`src/rtl/mul3_rem_serial.sv`:
```
// Digit-serial D = 3*Q + R reconstruction, LSB digit first, one DIGIT per cycle.
// Define MUL3R_OVF_EN to report a nonzero final carry on ovf; otherwise ovf is 0.
module mul3_rem_serial #(
   parameter int W     = 64,
   parameter int DIGIT = 4
) (
   input  logic         clk,
   input  logic         rst,
   input  logic         in_valid,
   output logic         in_ready,
   input  logic [W-1:0] q,
   input  logic [1:0]   r,
   output logic         out_valid,
   input  logic         out_ready,
   output logic [W-1:0] d,
   output logic         ovf
);

   localparam int NDIG = W / DIGIT;
   localparam int CW   = (NDIG > 1) ? $clog2(NDIG) : 1;
   localparam logic [CW-1:0] LAST = CW'(NDIG - 1);

   localparam logic [1:0] S_IDLE = 2'd0;
   localparam logic [1:0] S_RUN  = 2'd1;
   localparam logic [1:0] S_DONE = 2'd2;

   logic [1:0]       state_q, state_d;
   logic [W-1:0]     sh_q, sh_d;
   logic [W-1:0]     acc_q, acc_d;
   logic [1:0]       carry_q, carry_d;
   logic [CW-1:0]    cnt_q, cnt_d;
   logic [DIGIT-1:0] n;
   logic [DIGIT+1:0] t;

   // 3n formed as n + 2n so the sum never exceeds DIGIT+2 bits
   assign n = sh_q[DIGIT-1:0];
   assign t = {2'b00, n} + {1'b0, n, 1'b0} + {{DIGIT{1'b0}}, carry_q};

`ifdef MUL3R_OVF_EN
   logic ovf_q, ovf_d;
`endif

   always_comb begin
      state_d = state_q;
      sh_d    = sh_q;
      acc_d   = acc_q;
      carry_d = carry_q;
      cnt_d   = cnt_q;
`ifdef MUL3R_OVF_EN
      ovf_d   = ovf_q;
`endif
      unique case (state_q)
         S_IDLE: begin
            if (in_valid) begin
               sh_d    = q;
               carry_d = r;
               cnt_d   = '0;
               state_d = S_RUN;
            end
         end
         S_RUN: begin
            acc_d   = {t[DIGIT-1:0], acc_q[W-1:DIGIT]};
            carry_d = t[DIGIT+1:DIGIT];
            sh_d    = sh_q >> DIGIT;
            if (cnt_q == LAST) begin
               state_d = S_DONE;
`ifdef MUL3R_OVF_EN
               ovf_d   = (t[DIGIT+1:DIGIT] != 2'b00);
`endif
            end else begin
               cnt_d = cnt_q + CW'(1);
            end
         end
         S_DONE: begin
            if (out_ready) begin
               state_d = S_IDLE;
               cnt_d   = '0;
`ifdef MUL3R_OVF_EN
               ovf_d   = 1'b0;
`endif
            end
         end
         default: state_d = S_IDLE;
      endcase
   end

   always_ff @(posedge clk or posedge rst) begin
      if (rst) begin
         state_q <= S_IDLE;
         sh_q    <= '0;
         acc_q   <= '0;
         carry_q <= '0;
         cnt_q   <= '0;
      end else begin
         state_q <= state_d;
         sh_q    <= sh_d;
         acc_q   <= acc_d;
         carry_q <= carry_d;
         cnt_q   <= cnt_d;
      end
   end

`ifdef MUL3R_OVF_EN
   always_ff @(posedge clk or posedge rst) begin
      if (rst) ovf_q <= 1'b0;
      else     ovf_q <= ovf_d;
   end
   assign ovf = ovf_q;
`else
   assign ovf = 1'b0;
`endif

   assign in_ready  = (state_q == S_IDLE);
   assign out_valid = (state_q == S_DONE);
   assign d         = acc_q;

endmodule

```
`config.mk`:
```
export PLATFORM = asap7
export DESIGN_NAME = mul3_rem_serial
export DESIGN_NICKNAME = d
export VERILOG_FILES = /design/src/rtl/mul3_rem_serial.sv
export SDC_FILE = /design/constraint.sdc
export NUM_CORES = 1
export LEC_CHECK = 0
export BUFFER_PORTS_ARGS = -buffer_cell BUFx2_ASAP7_75t_R
export CORE_MARGIN = 1.2
export CORE_UTILIZATION = 60
export CORNER = TC
export DETAILED_ROUTE_END_ITERATION = 6
export PLACE_DENSITY = 0.86
export SLEW_MARGIN = 10
export SYNTH_ARGS = -nofsm -noshare
export SYNTH_HDL_FRONTEND = slang
export SYNTH_SLANG_ARGS = --single-unit
```
`constraint.sdc`:
```
# times in ps, capacitances in fF
create_clock -name clk -period 875 [get_ports clk]
set_clock_uncertainty 5 [all_clocks]
set_input_delay 87.5 -clock clk [delete_from_list [all_inputs] [get_ports clk]]
set_output_delay 87.5 -clock clk [all_outputs]
set_load 5 [all_outputs]
```
* Yosys cells after proc, flatten, opt, wreduce, memory -nomap -nowiden
Index checks and enable logic that the tools add are counted.
** Storage, ports and cells
- Register bits :: 136
- Bits of input ports :: 70
- Output and inout bits :: 67
** Cells by class
- Add/sub/neg operators :: 3
- Equal/unequal tests :: 7
- Multiplexer cells :: 12
- Reductions and logical operators :: 6
** Operators by type and width (count)
- one-hot mux 64 bit (2 select lines) :: 1
- 2-to-1 mux 64 bit :: 1
- 2-to-1 mux 4 bit :: 3
- one-hot mux 4 bit (3 select lines) :: 1
- 2-to-1 mux 2 bit :: 4
- adder 4 x 5 -> 6 bit :: 1
- adder 6 x 2 -> 6 bit :: 1
- != test 2 bit (second input constant) :: 3
- one-hot mux 2 bit (3 select lines) :: 1
- adder 4 x 1 -> 4 bit (second input constant) :: 1
- equality test 4 bit (second input constant) :: 1
- one-hot mux 2 bit (2 select lines) :: 1
- AND reduction 4 bit :: 1
- AND reduction 3 bit :: 1
- nonzero test 3 bit :: 1
- equality test 2 x 1 -> 1 bit (second input constant) :: 1
- equality test 2 bit (second input constant) :: 1
- logical NOT 2 bit :: 1
- != test 2 x 1 -> 1 bit (second input constant) :: 1
- AND reduction 2 bit :: 1
- nonzero test 2 bit :: 1

* Depth between registers and ports, before layout
Gate-level depths: netlist of run 1.
- Depth in word-level cells :: 3
- Depth in mapped cells :: 7
- Depth with buffers taken out :: 6

* Worst setup path before layout of run 1
Ideal clock, no wire load.
- Kind :: reg2reg
- Start point :: reg sh_q[1]
- End point :: reg acc_q[63] (netlist: d[63])
- Library setup time :: 8.4 ps
- Arrival time :: 328.5 ps
- Data required time :: 861.6 ps
- Path slack :: 533.1 ps
- Stages on the path, launching flop included :: 7
- Cell sequence :: DFFASRHQNx1 > FAx1 > NAND2x2 > FAx1 > XOR2x2 > XNOR2x2 > OA21x2
** Between the ends
- Longest elaborated chain between the ends :: 2
** Ends and longest elaborated chain
- start, declared :: line 28 : logic [W-1:0] sh_q, sh_d;
- start signal, assigned :: line 90 : sh_q <= '0;
- start signal, assigned :: line 96 : sh_q <= sh_d;
- adder 4 x 5 -> 6 bit :: line 37 : assign t = {2'b00, n} + {1'b0, n, 1'b0} + {{DIGIT{1'b0}}, carry_q};
- adder 6 x 2 -> 6 bit :: line 37
- end signal, assigned :: line 91 : acc_q <= '0;
- end signal, assigned :: line 97 : acc_q <= acc_d;
- end, declared :: line 29 : logic [W-1:0] acc_q, acc_d;
Every way passes these cells.
A chain may end at the register's enable or synchronous reset.

* Final worst setup path of run 1
- Start point :: reg state_q[1]
- End point :: out out_valid
** Between the ends
- Longest elaborated chain between the ends :: 1
** Ends and longest elaborated chain
- start, declared :: line 27 : logic [1:0] state_q, state_d;
- start signal, assigned :: line 95 : state_q <= state_d;
- equality test 2 bit :: line 114 : assign out_valid = (state_q == S_DONE);
- end, declared :: line 13 : output logic out_valid,
Every way passes these cells.

==> results by group, run 1 <==
Critical path
  – Crit Path Category: flop to primary output
  – Delay of the slowest cell on the worst path: 100 ps
  – FF-to-FF Start: state_q[1]
  – Termination of the worst setup path: out_valid
  – Critical-path top delay cell: INVx2
  – Startpoint Class: flop
  – Worst r2r dst: sh_q[48]
  – CP required: 783 ps
  – Crit path DAT: 392 ps
  – CP max FO: 64
  – Critical path cell sequence: INVx2 > AND2x2 > BUFx2
  – Crit end category: primary output
  – R2R cell count: 5
  – Reg-to-reg slack, setup: 395 ps
  – Crit path from: state_q[1]

Global routing
  – Pin count of the biggest net entering global routing: 76
  – First-pass GRT wire length: 3020 um
  – Busiest grt layer: M2
  – M4 GRT Util: 0.0338
  – Overall Global Routing Usage: 0.101
  – M3 Use GR: 0.200
  – Vias in the first global route: 6314
  – GRT overflow: 0
  – Global routing usage on M2: 0.230

Floorplan
  – Starting Density: 0.615
  – Die Width: 15.1 um
  – IO Pins: 137
  – Core footprint: 156 sq um
  – Die area: 227 sq um
  – Row count: 46
  – Die Ht: 15.1 um

Synth
  – Cell Area, Synth: 96.1 sq um
  – Synth top area cells: DFFASRHQNx1 54%, AOI21x1 7.4%, OA21x2 7.3%
  – Yosys warns: 1
  – Yosys top cell by area: DFFASRHQNx1
  – Mapped Avg Cell Area: 0.154 sq um
  – Netlist cell types: 31
  – Sequential area share after synthesis: 0.536
  – Post-Syn Instances: 624
  – Synth Register Bits: 136
  – Post-synthesis async set-or-reset flop share: 1.00
  – Ys flop type: DFFASRHQNx1
  – Top-area cell type share of the netlist area: 0.536

Power
  – Power per cell area: 9580 nW/um^2
  – Maximum VDD drop: 2930 uV
  – Leak: 0.0742 uW

Timing
  – Setup Viol. Count Final: 0
  – Hold WS: 23.7 ps
  – Slew Limit Fails: 0
  – Measured slew at the worst slew-check pin: 265 ps
  – Fin Setup TNS: 0 ps
  – Slew Limit Headroom: 0.171
  – Final period utilization: 0.554
  – Top achievable clock speed: 2060 MHz
  – Final min period: 485 ps
  – Fin. Hold Viols: 0
  – RSZ-0062 raised after global routing: no

Clock network
  – TritonCTS Buffers: 17
  – Worst skew pair latency: 84 ps
  – Hold_buf cts: 0
  – TritonCTS clock tree: built
  – Clk slew on worst S/H paths: 15 ps
  – CTS Root Cell: BUFx4
  – Post-CTS setup repair buffer count: 0
  – H-tree depth: 4
  – Bufs on Longest Clock Path: 2
  – CTS resizes: 0
  – Clk sinks: 136

Drt
  – DRT Pass-1 Iters: 4
  – WL/cell: 1.90 um
  – DR vias: 6819
  – DR iter-0 viols: 334
  – Vias per cell: 7.01
  – Routed Antenna Nets: 0
  – Detailed Route WL: 1850 um
  – DRC viols: 0

Hold path
  – Hold crit path type: primary input to flop

Cells and area
  – Non-filler cells, final: 973
  – Commonest cells after routing, fill and taps aside: 136 x DFFASRHQNx1, 136 x TIEHIx1, 135 x BUFx2
  – Fill cell count: 758
  – Count of nets after finishing: 940
  – Ant. Diodes: 0
  – Synth-to-Final Area Change: 21.0%
  – Share of cells above drive strength 1: 0.363

Outcome
  – Status: completed

Job
  – Maxcap violations: 0

Placement
  – Number of buffers added on ports: 135
  – Gpl congestion: 0.542
  – Placed insts: 941
  – Hpwl dp: 1270 um
## layer usage
metal | share of wire | wire, um
M7 | 0 | 0
M6 | 0 | 0
M5 | 0.038 | 71
M4 | 0.12 | 216
M3 | 0.51 | 936
M2 | 0.34 | 622
## cell usage after synthesis, drive strengths merged, types with 2 or more instances
| cell type | instances |
|---|---|
| OA21 | 69 |
| AO21 | 6 |
| AND3 | 4 |
| OR2 | 2 |
| BUF | 50 |
| OA211 | 60 |
| NOR2 | 2 |
| AOI22 | 2 |
| AND2 | 8 |
| OAI21 | 3 |
| AO32 | 4 |
| OR3 | 62 |
| NAND2 | 62 |
| INV | 79 |
| AO221 | 3 |
| AOI21 | 61 |
| DFFASRHQN | 136 |
| XNOR2 | 2 |
| FA | 2 |
## logic make-up (layout without fill, tap and decap cells)
group,after synthesis,in the layout,synth area share
compound gates,209,209,0.243
simple gates,142,142,0.131
flops,136,136,0.536
buf+inv,129,251,0.0778
fa+ha+maj,3,3,0.00561
xor+xnor,3,3,0.00501
other cells,2,137,0.000910
## how the worst min path moves through the flow
stage / startpoint / to / slack [ps] / depth (start not counted)
finish: q[60] / sh_q[60] / 24 / 2
global route: q[60] / sh_q[60] / 18 / 2
global placement: cnt_q[3] / cnt_q[3] / 50 / 1
floorplan: cnt_q[3] / cnt_q[3] / 49 / 1
CTS: q[60] / sh_q[60] / 21 / 2
detailed placement: cnt_q[3] / cnt_q[3] / 51 / 1
## layout make-up
class,count,area [sq um],share of cell area
Sequential cell,136,51.6,0.443
Multi-Input combinational cell,357,37.0,0.318
Timing Repair Buffer,140,10.3,0.0884
Tie cell,137,5.99,0.0515
Clock buffer,23,4.53,0.0390
Inverter,79,3.53,0.0303
Tap cell,92,2.68,0.0231
Clock inverter,9,0.714,0.00614
## flip-flops by register name, indices dropped and copies added (netlist names)
name     cells
state_q      2
carry_q      2
sh_q        64
d           64
cnt_q        4
## metrics by stage
stage / worst slack (ps) / util / cell area, sq um / total power [uW]
2_1_floorplan: 415 / - / 102 / 853
3_3_place_gp: 431 / 0.711 / 111 / 919
3_5_place_dp: 424 / 0.711 / 111 / 932
4_1_cts: 400 / 0.744 / 116 / 1120
5_1_grt: 375 / 0.744 / 116 / 1150
6_report: 390 / 0.744 / 116 / 1110
## critical path, delay by kind of cell (launching register included)
kind | cells | cell delay, ps
flops | 1 | 96
buf+inv | 2 | 130
simple gates | 1 | 63
## power by group
part	switching, uW	total, uW	leakage (uW)	internal [uW]
sequential	52.5	371	0.0245	318
combinational	297	558	0.0422	261
clock	74.9	185	0.00753	111
total	425	1110	0.0742	689
Note: power is estimated with default switching activity, not from simulation.
==> run 2: changes to the inputs <==
--- a/config.mk
+++ b/config.mk
@@ -5,12 +5,13 @@
 export SDC_FILE = /design/constraint.sdc
 export NUM_CORES = 1
 export LEC_CHECK = 0
+export ABC_AREA = 1
 export BUFFER_PORTS_ARGS = -buffer_cell BUFx2_ASAP7_75t_R
 export CORE_MARGIN = 1.2
-export CORE_UTILIZATION = 60
+export CORE_UTILIZATION = 51
 export CORNER = TC
 export DETAILED_ROUTE_END_ITERATION = 6
-export PLACE_DENSITY = 0.86
+export PLACE_DENSITY = 0.78
 export SLEW_MARGIN = 10
 export SYNTH_ARGS = -nofsm -noshare
 export SYNTH_HDL_FRONTEND = slang
==> constraint.sdc (replaced) <==
# times in ps, capacitances in fF
create_clock -name clk -period 440 [get_ports clk]
set_clock_uncertainty 5 [all_clocks]
set_input_delay 44 -clock clk [delete_from_list [all_inputs] [get_ports clk]]
set_output_delay 44 -clock clk [all_outputs]
set_load 5 [all_outputs]
==> run 2 against run 1 <==
  * First-iteration DRC count fell by 44%
  * Sequential share of layout area is 2.9 points lower
  * Clock-buffer cell count decreased by 4
  * Sequential power up 93%
  * Critical path depth up 2
  * Area after synthesis increased by 3.4%
  * Die area grew 18%
  * Via count up 0.79%
  * Combinational power rose by 73%
  * Hold slack lost 22 ps
  * Synthesized cell count is 8.8% higher
  * Non-clock buffer count is 75 higher
  * Critical path type is now flop to flop
  * Critical endpoint is now sh_q[41]
  * Largest cell class unchanged
==> results by group, run 2 <==
Outcome
  – Status: completed

Cells and area
  – Ant. Diodes: 0
  – Count of nets after finishing: 1077
  – Fill cell count: 1009
  – Final non-filler cell area: 125 sq um
  – Final Util: 0.652
  – Most common cell after layout, fill and taps aside: BUFx2
  – Commonest cells after routing, fill and taps aside: 211 x BUFx2, 136 x DFFASRHQNx1, 136 x TIEHIx1
  – Share of cells above drive strength 1: 0.317
  – Synth-to-Final Area Change: 25.2%

Synth
  – Mapped Avg Cell Area: 0.146 sq um
  – Adder-cell share of the synthesized area: 0.00411
  – Ys flop type: DFFASRHQNx1
  – Yosys warns: 1
  – Post-synthesis async set-or-reset flop share: 1.00
  – Sequential area share after synthesis: 0.518
  – Synth Register Bits: 136
  – Leading cell types by count after synthesis: 136 x DFFASRHQNx1, 127 x AO21x1, 123 x NOR2x1, 79 x INVx1, 63 x AOI21x1
  – Yosys top cell by area: DFFASRHQNx1
  – Simple-Gate Fraction of Synth Area: 0.179
  – Synth top area cells: DFFASRHQNx1 52%, AO21x1 11%, NOR2x1 11%
  – Top-area cell type share of the netlist area: 0.518
  – Xor/xnor share of the synthesized area: 0.00337
  – Netlist cell types: 31
  – Largest family of logic cells by synthesized area: compound AO/OA/AOI/OAI gates
  – Cell Area, Synth: 99.4 sq um
  – Area fraction in compound gates after synthesis: 0.210
  – Post-Syn Instances: 679
  – Count leader, synth: DFFASRHQNx1

Critical path
  – Crit-path leading delay family: flip-flops
  – R2R cell count: 5
  – Startpoint Class: flop
  – Crit path DAT: 418 ps
  – Buf+Inv Stages, Crit Path: 1
  – Crit path depth: 5
  – Crit end category: flop
  – Delay of the slowest cell on the worst path: 88 ps
  – Crit Path Category: flop to flop
  – Critical-path top delay cell: DFFASRHQNx1
  – CP required: 494 ps
  – Critical path cell sequence: NOR2x2 > BUFx10 > NOR2x1 > AO21x1 > AOI21x1
  – CP max FO: 151

Clock network
  – Clk slew on worst S/H paths: 15 ps
  – Bufs on Longest Clock Path: 2
  – H-tree depth: 4
  – TritonCTS clock tree: built
  – CTS Root Cell: BUFx4
  – TritonCTS Buffers: 17
  – Clk sinks: 136
  – Worst skew pair latency: 83 ps
  – Post-CTS setup repair buffer count: 0

Drt
  – Detailed Route WL: 1820 um
  – Top sig layer: M5
  – Routed Antenna Nets: 0
  – WL/cell: 1.63 um
  – DR vias: 6873
  – DR WL M3: 875 um
  – DR iter-0 viols: 187
  – Vias per cell: 6.14
  – DRT Pass-1 Iters: 3
  – Routed M2 length: 678 um
  – Routed wl M4: 210 um
  – DRC viols: 0

Floorplan
  – Die Ht: 16.4 um
  – IO Pins: 137
  – Row count: 51
  – Core footprint: 191 sq um
  – Starting Density: 0.520
  – Die area: 268 sq um
  – Die Width: 16.4 um

Global routing
  – First-pass GRT wire length: 3040 um
  – Overall Global Routing Usage: 0.0858
  – Vias in the first global route: 6534
  – Pin count of the biggest net entering global routing: 152
  – GRT overflow: 0

Timing
  – RSZ-0062 raised after global routing: no
  – Hold WS: 2.01 ps
  – Fin. Hold Viols: 0
  – Slew Limit Headroom: 0.0351
  – Final min period: 365 ps
  – Top achievable clock speed: 2740 MHz
  – Min setup slack post-route: 75.2 ps
  – Setup Viol. Count Final: 0
  – Slew Limit Fails: 0
  – Measured slew at the worst slew-check pin: 309 ps
  – Fin Setup TNS: 0 ps
  – Final period utilization: 0.829

Hold path
  – Hold crit path type: primary input to async pin

Placement
  – Hpwl dp: 1230 um
  – Worst slack, placed: 114 ps
  – Gpl congestion: 0.551
  – Number of buffers added on ports: 135
  – Placed Area: 114 sq um

Job
  – Maxcap violations: 0

Power
  – Maximum VDD drop: 4870 uV
  – Leak: 0.0840 uW
  – Power per cell area: 16300 nW/um^2
## run 2: worst min-delay path, delay by kind of cell
kind | cells | cell delay, ps
buffers and inverters | 3 | 87
## run 2: path summary, 6_finish.rpt
kind / startpoint / to / slack [ps]
worst min register to register: sh_q[33] / sh_q[33] / 53
worst max register to register: state_q[0] / sh_q[41] / 75
max in group asynchronous: rst / sh_q[43] / 262
worst min-delay path: rst / d[28] / 2
worst max-delay path: state_q[0] / sh_q[41] / 75
min in group clk: q[32] / sh_q[32] / 3
## run 2: power breakdown
| group | switching (uW) | total, uW | internal, uW |
|---|---|---|---|
| logic | 560 | 967 | 407 |
| clock network | 159 | 344 | 185 |
| registers | 114 | 716 | 602 |
## run 2: layout make-up
cell class              instances  area, sq um  area share
tie cells                     137         5.99      0.0481
multi-input cells             416         39.4       0.316
inverters                      82         3.70      0.0297
clock inverters                13         1.18     0.00948
repair buffers                215         16.1       0.129
well taps                     102         2.97      0.0239
clock buffers                  19         3.65      0.0293
flip-flops and latches        136         51.6       0.414
## run 2: kinds of logic (layout without fill, tap and decap cells)
kind of cell               Yosys count  in the layout
DFF                                136            136
adders and majority gates            2              2
other                                2            137
buffers and inverters              125            329
xor gates and xnor gates             2              2
AOI/OAI and AO/OA                  211            211
and+or+nand+nor                    201            201
## run 2: metrics by stage
| step | instances | power (uW) |
|---|---|---|
| after global placement | 1013 | 1670 |
| final | 1120 | 2030 |
| after detailed placement | 1013 | 1680 |
| after floorplan | 814 | 1570 |
| after global routing | 1120 | 2100 |
| after CTS | 1119 | 2030 |
## run 2: repair_timing
item,4_1_cts,5_1_grt
setup endpoints to repair,0,0
resized for setup,0,0
endpoints found under the hold margin,81,1
hold buffers,74,1
## run 2: per-layer routing
layer  global-route usage  vias to the layer above
M7                      0                        -
M6                      0                        0
M5                 0.0248                        0
M4                 0.0328                       68
M3                  0.164                      365
M2                  0.202                     3775
M1                      -                     2665
==> run 3: changes to the inputs <==
==> constraint.sdc (replaced) <==
# times in ps, capacitances in fF
create_clock -name clk -period 290 [get_ports clk]
set_clock_uncertainty 5 [all_clocks]
set_input_delay 29 -clock clk [delete_from_list [all_inputs] [get_ports clk]]
set_output_delay 29 -clock clk [all_outputs]
set_load 5 [all_outputs]
==> run 3 against run 2 <==
  * Power is 56% higher
  * Cell count is 7.4% higher
  * Hold slack worse by 3.6 ps
  * The flow now finishes with violations (negative hold slack)
  * Register-to-register slack worse by 72 ps
  * Die area stayed put
  * Worst setup slack worse by 72 ps
  * Combinational power is 59% higher
  * Clock power is 56% higher
  * Via count is 6.8% higher
  * First-iteration DRC count is 9.6% higher
==> results by group, run 3 (synthesis gave the netlist of run 2 again) <==
Global routing
  – Pin count of the biggest net entering global routing: 67
  – GRT overflow: 0
  – Vias in the first global route: 7102
  – Overall Global Routing Usage: 0.0939
  – First-pass GRT wire length: 3300 um

Timing
  – Fin. Hold Viols: 10
  – Slew Limit Fails: 0
  – Setup Viol. Count Final: 0
  – Top achievable clock speed: 3480 MHz
  – Hold WS: -1.63 ps
  – Final period utilization: 0.990
  – Final min period: 287 ps
  – RSZ-0062 raised after global routing: yes
  – Measured slew at the worst slew-check pin: 129 ps
  – Slew Limit Headroom: 0.597

Critical path
  – CP max FO: 2
  – FF-to-FF Start: sh_q[0]
  – Termination of the worst setup path: d[63]
  – CP required: 359 ps
  – Worst r2r dst: d[63]
  – Crit Path Category: flop to flop
  – Crit path DAT: 356 ps
  – Reg-to-reg slack, setup: 3 ps
  – Crit path from: sh_q[0]
  – Startpoint Class: flop
  – Crit end category: flop
  – R2R cell count: 7

Clock network
  – Worst skew pair latency: 83 ps
  – H-tree depth: 4
  – CTS Root Cell: BUFx4
  – Clk slew on worst S/H paths: 15 ps
  – Bufs on Longest Clock Path: 2
  – Clk sinks: 136
  – TritonCTS clock tree: built
  – TritonCTS Buffers: 17

Floorplan
  – Core footprint: 191 sq um
  – Die area: 268 sq um
  – Die Ht: 16.4 um
  – Starting Density: 0.520
  – Die Width: 16.4 um
  – IO Pins: 137
  – Row count: 51

Outcome
  – Status: complete, but fails checks
  – Failing checks: negative hold slack

Drt
  – Detailed Route WL: 2020 um
  – Vias per cell: 6.10
  – DR iter-0 viols: 205
  – Routed Antenna Nets: 0
  – DR vias: 7340
  – DRT Pass-1 Iters: 4
  – WL/cell: 1.68 um
  – DRC viols: 0

Power
  – Leak: 0.0924 uW
  – Power per cell area: 24100 nW/um^2
  – Maximum VDD drop: 7170 uV

Placement
  – Placed insts: 1031
  – Placed Area: 116 sq um
  – Hpwl dp: 1320 um
  – Number of buffers added on ports: 135
  – Gpl congestion: 0.551

Cells and area
  – Non-filler cells, final: 1203
  – Commonest cells after routing, fill and taps aside: 273 x BUFx2, 136 x DFFASRHQNx1, 136 x TIEHIx1
  – Final non-filler cell area: 131 sq um
  – Most common cell after layout, fill and taps aside: BUFx2
  – Count of nets after finishing: 1160
  – Share of cells above drive strength 1: 0.370
  – Synth-to-Final Area Change: 32.2%
  – Ant. Diodes: 0

Job
  – Maxcap violations: 0

Hold path
  – Hold crit path type: primary input to async pin
-- run 3: critical path, stage by stage (launching register included) --
cell and delay [ps]:
DFFASRHQNx1 69, FAx1 42, INVx1 16, OR3x1 36, FAx1 30, BUFx3 26, XNOR2x2 33, AO21x1 21
-- run 3: how the worst min path moves through the flow --
| stage | endpoint | cells after the start |
|---|---|---|
| after floorplan | state_q[0] | 1 |
| after global placement | sh_q[61] | 2 |
| after detailed placement | sh_q[60] | 2 |
| after CTS | sh_q[33] | 5 |
| after global routing | sh_q[30] | 5 |
| final | d[29] | 4 |
-- run 3: per-layer routing --
metal / vias to the layer above / track usage / wire [um]
M5: 2 / 0.0279 / 70
M3: 427 / 0.190 / 990
M1: 2831 / - / -
M2: 3996 / 0.213 / 733
M4: 84 / 0.0297 / 222
M6: 0 / 0 / 0
M7: - / 0 / 0
-- run 3: repair_timing --
action,in CTS,in global routing
hold buffers,136,2
setup buffers,2,0
resized for setup,0,2
setup endpoints to repair,1,3
pin swaps,0,2
endpoints found under the hold margin,114,2
-- run 3: stage by stage --
stage | hold WS, ps | total power [uW] | worst slack [ps] | util | TNS, ps
after floorplan | 31.9 | 2370 | -24.7 | - | -32.5
after global placement | 50.8 | 2580 | 5.90 | 0.608 | 0
after detailed placement | 50.9 | 2600 | 4.59 | 0.608 | 0
after CTS | 0.140 | 3170 | 0.411 | 0.687 | 0
after global routing | 0.985 | 3280 | -6.62 | 0.688 | -12.0
final | -1.63 | 3160 | 2.91 | 0.688 | 0
-- run 3: area by class of cell --
class / instances / area, sq um
fillers: 939 / 59.6
flip-flops and latches: 136 / 51.6
multi-input cells: 416 / 39.4
repair buffers: 298 / 22.9
tie cells: 137 / 5.99
clock buffers: 22 / 4.20
inverters: 82 / 3.72
well taps: 102 / 2.97
clock inverters: 10 / 0.802
-- run 3: where the power goes --
group,switching (uW),total [uW],internal [uW]
Combinational,880,1540,664
Sequential,168,1080,915
Clock,227,536,310
